==> src/rtl/snn_pkg.sv <==
// rtl/snn_pkg.sv - shared types and defaults for the spike rate decoder (optional trace: SPIKE_TRACE_EN)
package snn_pkg;

  typedef enum logic [1:0] {
    IDLE  = 2'd0,
    COUNT = 2'd1,
    HOLD  = 2'd2
  } dec_state_t;

  localparam int DEC_NUM_CH_DEF  = 2;
  localparam int DEC_CNT_W_DEF   = 8;
  localparam int DEC_WIN_W_DEF   = 8;
  localparam int TRACE_SHIFT_DEF = 2;

endpackage

==> src/rtl/spike_counter_sat.sv <==
// rtl/spike_counter_sat.sv - one channel: saturating spike counter with sticky sat (leaky trace under SPIKE_TRACE_EN)
module spike_counter_sat
  import snn_pkg::*;
#(
  parameter int CNT_W = DEC_CNT_W_DEF
`ifdef SPIKE_TRACE_EN
  ,
  parameter int TRACE_SHIFT = TRACE_SHIFT_DEF
`endif
) (
  input  logic             clk,
  input  logic             rst,
  input  logic             clr,
  input  logic             en,
  input  logic             spike,
  output logic [CNT_W-1:0] cnt,
  output logic             sat
`ifdef SPIKE_TRACE_EN
  ,
  output logic [CNT_W-1:0] trace
`endif
);

  localparam logic [CNT_W-1:0] CNT_MAX = '1;

  logic [CNT_W-1:0] cnt_q, cnt_d;
  logic             sat_q, sat_d;

  // Clear wins over counting; a spike arriving at full scale only marks saturation
  always_comb begin
    cnt_d = cnt_q;
    sat_d = sat_q;
    if (clr) begin
      cnt_d = '0;
      sat_d = 1'b0;
    end else if (en && spike) begin
      if (cnt_q == CNT_MAX) begin
        sat_d = 1'b1;
      end else begin
        cnt_d = cnt_q + 1'b1;
      end
    end
  end

  // Counter and sticky flag registers
  always_ff @(posedge clk) begin
    if (rst) begin
      cnt_q <= '0;
      sat_q <= 1'b0;
    end else begin
      cnt_q <= cnt_d;
      sat_q <= sat_d;
    end
  end

  assign cnt = cnt_q;
  assign sat = sat_q;

`ifdef SPIKE_TRACE_EN
  localparam logic [CNT_W:0] TRACE_INC = (CNT_W+1)'(2 ** (CNT_W - 2));

  logic [CNT_W-1:0] trace_q, trace_d;
  logic [CNT_W:0]   trace_sum;

  // Leaky integration runs in every state; one extra bit catches overflow for saturation
  always_comb begin
    trace_sum = {1'b0, trace_q} - {1'b0, (trace_q >> TRACE_SHIFT)}
              + (spike ? TRACE_INC : '0);
    trace_d   = trace_sum[CNT_W] ? CNT_MAX : trace_sum[CNT_W-1:0];
  end

  // Trace register
  always_ff @(posedge clk) begin
    if (rst) begin
      trace_q <= '0;
    end else begin
      trace_q <= trace_d;
    end
  end

  assign trace = trace_q;
`endif

endmodule

==> src/rtl/spike_rate_decoder.sv <==
// rtl/spike_rate_decoder.sv - windowed per-channel spike counting with valid/ready readout (optional trace: SPIKE_TRACE_EN)
module spike_rate_decoder
  import snn_pkg::*;
#(
  parameter int NUM_CH = DEC_NUM_CH_DEF,
  parameter int CNT_W  = DEC_CNT_W_DEF,
  parameter int WIN_W  = DEC_WIN_W_DEF
`ifdef SPIKE_TRACE_EN
  ,
  parameter int TRACE_SHIFT = TRACE_SHIFT_DEF
`endif
) (
  input  logic                    clk,
  input  logic                    rst,
  input  logic [NUM_CH-1:0]       spike_in,
  input  logic [WIN_W-1:0]        window_len,
  input  logic                    start,
  output logic                    busy,
  output logic                    out_valid,
  input  logic                    out_ready,
  output logic [NUM_CH*CNT_W-1:0] out_counts,
  output logic [NUM_CH-1:0]       out_sat
`ifdef SPIKE_TRACE_EN
  ,
  output logic [NUM_CH*CNT_W-1:0] out_trace
`endif
);

  // Window counter is one bit wider so a zero length can stand for 2^WIN_W samples
  localparam logic [WIN_W:0] WIN_ONE = (WIN_W+1)'(1);

  dec_state_t     state_q, state_d;
  logic [WIN_W:0] win_q, win_d;
  logic           busy_q, busy_d;
  logic           valid_q, valid_d;
  logic [WIN_W:0] win_load;
  logic           cnt_clr;
  logic           cnt_en;

  assign win_load = (window_len == '0) ? {1'b1, {WIN_W{1'b0}}} : {1'b0, window_len};

  // Next-state logic: counters are cleared while idle and on the readout handshake
  always_comb begin
    state_d = state_q;
    win_d   = win_q;
    cnt_clr = 1'b0;
    cnt_en  = 1'b0;
    case (state_q)
      IDLE: begin
        cnt_clr = 1'b1;
        if (start) begin
          state_d = COUNT;
          win_d   = win_load;
        end
      end
      COUNT: begin
        cnt_en = 1'b1;
        win_d  = win_q - WIN_ONE;
        if (win_q == WIN_ONE) begin
          state_d = HOLD;
        end
      end
      HOLD: begin
        if (out_ready) begin
          cnt_clr = 1'b1;
          if (start) begin
            state_d = COUNT;
            win_d   = win_load;
          end else begin
            state_d = IDLE;
          end
        end
      end
      default: begin
        state_d = IDLE;
        cnt_clr = 1'b1;
      end
    endcase
    busy_d  = (state_d != IDLE);
    valid_d = (state_d == HOLD);
  end

  // FSM state, window counter and registered status outputs
  always_ff @(posedge clk) begin
    if (rst) begin
      state_q <= IDLE;
      win_q   <= '0;
      busy_q  <= 1'b0;
      valid_q <= 1'b0;
    end else begin
      state_q <= state_d;
      win_q   <= win_d;
      busy_q  <= busy_d;
      valid_q <= valid_d;
    end
  end

  assign busy      = busy_q;
  assign out_valid = valid_q;

  for (genvar i = 0; i < NUM_CH; i++) begin : g_ch
    spike_counter_sat #(
      .CNT_W(CNT_W)
`ifdef SPIKE_TRACE_EN
      ,
      .TRACE_SHIFT(TRACE_SHIFT)
`endif
    ) u_cnt (
      .clk  (clk),
      .rst  (rst),
      .clr  (cnt_clr),
      .en   (cnt_en),
      .spike(spike_in[i]),
      .cnt  (out_counts[i*CNT_W +: CNT_W]),
      .sat  (out_sat[i])
`ifdef SPIKE_TRACE_EN
      ,
      .trace(out_trace[i*CNT_W +: CNT_W])
`endif
    );
  end

endmodule

==> config.mk <==
export PLATFORM = asap7
export DESIGN_NAME = spike_rate_decoder
export DESIGN_NICKNAME = d
export VERILOG_FILES = /design/src/rtl/snn_pkg.sv /design/src/rtl/spike_counter_sat.sv /design/src/rtl/spike_rate_decoder.sv
export SDC_FILE = /design/constraint.sdc
export NUM_CORES = 1
export LEC_CHECK = 0
export BUFFER_PORTS_ARGS = -buffer_cell BUFx2_ASAP7_75t_R
export CAP_MARGIN = 10
export CORE_MARGIN = 1.2
export CORE_UTILIZATION = 50
export CORNER = WC
export DETAILED_ROUTE_END_ITERATION = 8
export PLACE_DENSITY = 0.78
export SLEW_MARGIN = 10
export SYNTH_ARGS = -nofsm -noshare
export SYNTH_HDL_FRONTEND = slang
export SYNTH_HIERARCHICAL = 1
export SYNTH_MINIMUM_KEEP_SIZE = 0
export SYNTH_SLANG_ARGS = --single-unit
==> constraint.sdc <==
# times in ps, capacitances in fF
create_clock -name clk -period 450 [get_ports clk]
set_input_delay 90 -clock clk [delete_from_list [all_inputs] [get_ports clk]]
set_output_delay 90 -clock clk [all_outputs]
set_load 1 [all_outputs]
Yosys cells after proc, flatten, opt, wreduce, memory -nomap -nowiden
Cells that the tools add are included.
{ "word_totals": {"elab_cells": 44, "out_inout_bits": 20, "inputBits": 14, "regBits": 31} }
{ "op_classes": {"n_reduce_logical": 12, "n_mux": 12, "n_bitwise": 2, "eq_ne": 7, "n_addsub": 3} }
{ "op_table": {"columns": ["op", "count"], "rows": [
  ["two-way mux 9 bit", 3],
  ["case mux 9 bit (3 select lines)", 1],
  ["adder 8 x 1 -> 8 bit (second input constant)", 2],
  ["equality test 8 bit (second input constant)", 2],
  ["AND reduction 2 bit", 5],
  ["equality test 9 x 1 -> 1 bit (second input constant)", 1],
  ["subtractor 9 x 1 -> 9 bit (second input constant)", 1],
  ["logical NOT 8 bit", 1],
  ["two-way mux 2 bit", 3],
  ["case mux 2 bit (3 select lines)", 1],
  ["equality test 2 bit (second input constant)", 2],
  ["two-way mux 1 bit", 3],
  ["nonzero test 3 bit", 1],
  ["equality test 2 x 1 -> 1 bit (second input constant)", 1],
  ["logical AND 1 bit", 2],
  ["logical NOT 2 bit", 1],
  ["inequality test 2 bit (second input constant)", 1],
  ["inverter 1 bit", 2],
  ["case mux 1 bit (2 select lines)", 1],
  ["nonzero test 2 bit", 1],
  ["OR reduction 2 bit", 1]
]} }

Depth between registers and ports, before layout
{ "depth": {"depth_word": 5, "mapped_depth": 9, "depth_no_buf": 7} }

Cells and area by module
The synthesis kept the hierarchy.
{ "modules_own_cells": {"columns": ["mod", "cells_each", "area_per_inst_um2", "instances", "seq_area_each_um2"], "rows": [
  ["spike_counter_sat", 52, 6.386, 2, 2.624],
  ["spike_rate_decoder", 90, 11.241, 1, 3.499]
]} }

Worst setup path before layout
OpenSTA, ideal clock, no wires.
{ "synth_timing": {"path_kind": "flip-flop to flip-flop", "startpoint": "register state_q[0]", "endpoint": "register g_ch[0].u_cnt.cnt_q[7]", "arrival_ps": 416.2, "period_less_slack_ps": 446.2, "required_time_ps": 420.0, "n_path_buf": 1, "setup_ps": 30.0, "stages_incl_launch_ff": 9, "path_slack_ps": 3.8, "path_cell_list": "DFFHQNx1 INVx1 BUFx3 NAND2x1 INVx2 NAND2x1 OR4x1 OR3x1 AOI21x1"} }
{ "synth_between": {"elab_chain_cells": 4, "elab_cells_between_ends": 7, "classes_between": "eq/ne (2); mux (2); reduce/logical (3)"} }
{ "synth_rtl": {"columns": ["element", "line", "source"], "rows": [
  ["from (decl)", "spike_rate_decoder.sv:32", "dec_state_t state_q, state_d;"],
  ["from (signal assigned)", "spike_rate_decoder.sv:91", "state_q <= state_d;"],
  ["equality test 2 x 1 -> 1 bit", "spike_rate_decoder.sv:48", "case (state_q)"],
  ["two-way mux 1 bit", "spike_rate_decoder.sv:48", null],
  ["net cnt_en", "spike_rate_decoder.sv:38", "logic cnt_en;"],
  ["logical AND 1 bit", "spike_counter_sat.sv:36", "end else if (en && spike) begin"],
  ["AND reduction 2 bit (no line)", null, null],
  ["to (signal assigned)", "spike_counter_sat.sv:51", "cnt_q <= cnt_d;"],
  ["to (decl)", "spike_counter_sat.sv:26", "logic [CNT_W-1:0] cnt_q, cnt_d;"]
]} }
The timed path passes the listed nets, and every way through them passes these cells.
A chain may end at the register's enable or synchronous reset.

==> run_results.csv <==
group,metric,value,unit
finish,diodes,0,
sta,post-route-min-period,416,ps
critical_path,cp.arrival,326,ps
finish,drive_gt1_share,32.2,%
critical_path,path_common_cell,"BUFx2",
floorplan,die_w,9.33,um
logic_synthesis,synth_largest_area_cell,"DFFHQNx1",
detailed_routing,first_iter_violations,53,
sta,setup_viol,0,
finish,fin_cells,280,
clocking,cts_setup_buffers,0,
logic_synthesis,synth_comb_area_leader,"simple AND/OR/NAND/NOR gates",
detailed_routing,drc,0,
logic_synthesis,syn_area_per_cell,0.124,um^2
detailed_routing,vias_per_cell,6.60,
floorplan,die_area,87.0,um^2
logic_synthesis,synth-adder-area-share,0,%
logic_synthesis,synth.top_cell.area_share,36.4,%
worst_hold_path,hold_path.class,"in -> reg",
critical_path,critPathSlowestCell,"DFFHQNx1",
critical_path,required,360,ps
power,leakage,338,nW
detailed_routing,totalWireLength,452,um
sta,setup_ws,34.0,ps
logic_synthesis,ys_seq_area_share,36.4,%
floorplan,num_rows,25,
clocking,clock_sinks,30,
grt,overflow,0,
logic_synthesis,ys_ff_latch,30,
clocking,insertion_delay,77,ps
logic_synthesis,syn_nets,208,
floorplan,dieHeight,9.33,um
clocking,path_clk_slew,50,ps
sta,timing.slew.headroom,55.9,%
logic_synthesis,ys_top_cells_by_area,"DFFHQNx1 36%, OR3x1 5.8%, AOI21x1 5.3%",
placement,place_hpwl,350,um
sta,fin_crit_sh,92.5,%
logic_synthesis,synthTopCellsByCount,"30 x DFFHQNx1, 29 x INVx1, 16 x OR3x1",
logic_synthesis,postSynthCellCount,194,
clocking,cts_made_buffers,5,
critical_path,cp_cell_sequence,"BUFx2 -> INVx1 -> BUFx2",
detailed_routing,ant_nets,0,
logic_synthesis,syn-cell-area,24.0,um^2
critical_path,worstSetupPathType,"reg -> out",
critical_path,start_kind,"flop",
sta,slew_viol_final,0,
logic_synthesis,yosysMostFrequentCell,"DFFHQNx1",
sta,worstMarginPinSlew,141,ps
detailed_routing,vias,1849,
logic_synthesis,synthXorXnorAreaFrac,0,%
sta,fin_skew,8.00,ps
logic_synthesis,yosys.area_share.simple,27.9,%
sta,max_freq,2400,MHz
sta,timing.setup.tns,0,ps
logic_synthesis,synth_compound_area_share,25.8,%
placement,post-place-ws,58.4,ps
floorplan,io_pins,34,
floorplan,initial_core_util,51.9,%
power,p_per_area,5230,nW/um^2
logic_synthesis,yosys_warnings,34,
detailed_routing,dr.pass1.iters,4,
grt,grtUsageTotal,6.68,%
logic_synthesis,ys_types,29,
grt,grt_pass1_vias,1774,
clocking,cts_resized,0,
clocking,cts_root_buf,"BUFx2",
logic_synthesis,synthFlopType,"DFFHQNx1",
grt,grt_pass1_wl,758,um
clocking,cts_tree,"built",
floorplan,coreArea,46.3,um^2
placement,io_buffers,33,
clocking,h-tree-depth,2,
detailed_routing,wire_per_inst,1.61,um
grt,grt_start_max_net_pins,12,
placement,place_inst,272,
critical_path,crit_path_max_incr_delay,101,ps
finish,areaGrowthSynthToFinish,16.8,%
placement,place_congestion,0.532,
outcome,outcome,"finished, final reports clean",
finish,nNetsFinal,243,
sta,rsz0062_at_grt,"no",
clocking,clock_path_buffers,2,
critical_path,cp-end-kind,"output port",
logic_synthesis,synthArstFlopShare,0,%
flow_run,drv_cap,0,
sta,hold_violations,0,
power,ir_drop,0.00116,V
critical_path,critical_path.max_fanout,11,
clocking,cts_hold_buf,0,
-- worst paths after layout --
kind	depth (start not counted)	to	slack, ps	start
min reg2reg	1	g_ch[1].u_cnt/cnt[7]	85	g_ch[1].u_cnt/cnt[7]
max reg2reg	7	g_ch[1].u_cnt/cnt[5]	52	state_q[0]
min	2	busy	45	rst
max	3	out_valid	34	state_q[1]
-- layer usage --
metal / GRT usage [%] / routed length [um]
M7: 0 / 0
M4: 2.61 / 40
M5: 3.01 / 21
M3: 12.9 / 212
M2: 14.1 / 177
M6: 0 / 0
-- logic make-up after synthesis --
group / Yosys count
AND/OR/NAND/NOR: 71
AO/OA/AOI/OAI: 53
buffers and inverters: 40
flip-flops: 30
-- worst max-delay path: cells and delay by family, from the launching register on --
family	cells	cell delay, ps
buf+inv	3	147
flops	1	101
-- report_power, final --
group,switching [mW],internal [mW]
combinational,0.0156,0.0142
sequential,0.00388,0.0663
clock,0.0223,0.0241
-- registers in the layout, indices dropped and copies added, names as in the netlist --
name            flops
win_q               9
state_q             2
busy                1
g_ch.u_cnt/cnt     16
g_ch.u_cnt/sat      2
-- layout by cell type, fill, tap and decap left out --
cell type | Yosys | routed
AND3x1 | 10 | 10
OR5x1 | 1 | 1
BUFx2 | 4 | 43
INVx2 | 1 | 1
AOI21x1 | 11 | 11
OA21x2 | 11 | 11
OA211x2 | 4 | 4
AO32x1 | 5 | 5
AOI211x1 | 5 | 5
NOR2x1 | 8 | 8
OR4x1 | 6 | 6
INVx3 | 0 | 1
AND2x2 | 3 | 3
AND2x4 | 1 | 1
AO221x1 | 1 | 1
AND4x1 | 2 | 2
OR2x2 | 4 | 4
AO21x1 | 8 | 8
OR4x2 | 2 | 2
BUFx10 | 0 | 2
NAND2x1 | 11 | 11
INVx1 | 29 | 29
OAI21x1 | 7 | 7
AND3x2 | 2 | 2
OR3x1 | 16 | 16
AND5x1 | 4 | 4
NAND3x1 | 1 | 1
DFFHQNx1 | 30 | 30
AOI221x1 | 1 | 1
-- layout make-up --
| cell class | count | area (um^2) |
|---|---|---|
| Multi-Input combinational cell | 124 | 12.9 |
| Tap cell | 50 | 1.46 |
| Sequential cell | 30 | 8.75 |
| Clock inverter | 1 | 0.0729 |
| Timing Repair Buffer | 38 | 2.77 |
| Fill cell | 276 | 18.3 |
| Inverter | 30 | 1.33 |
| Clock buffer | 7 | 0.773 |
-- per-stage QoR --
stage | hold WS, ps | power [mW] | area [um^2] | utilization (%)
detailed placement | 86.2 | 0.103 | 27.2 | 58.7
CTS | 43.5 | 0.147 | 28.0 | 60.6
floorplan | 80.2 | 0.0981 | 24.0 | -
finish | 45.2 | 0.147 | 28.0 | 60.6
global placement | 86.3 | 0.103 | 27.2 | 58.7
global route | 42.2 | 0.151 | 28.0 | 60.6
Note: power is estimated with default switching activity, not from simulation.
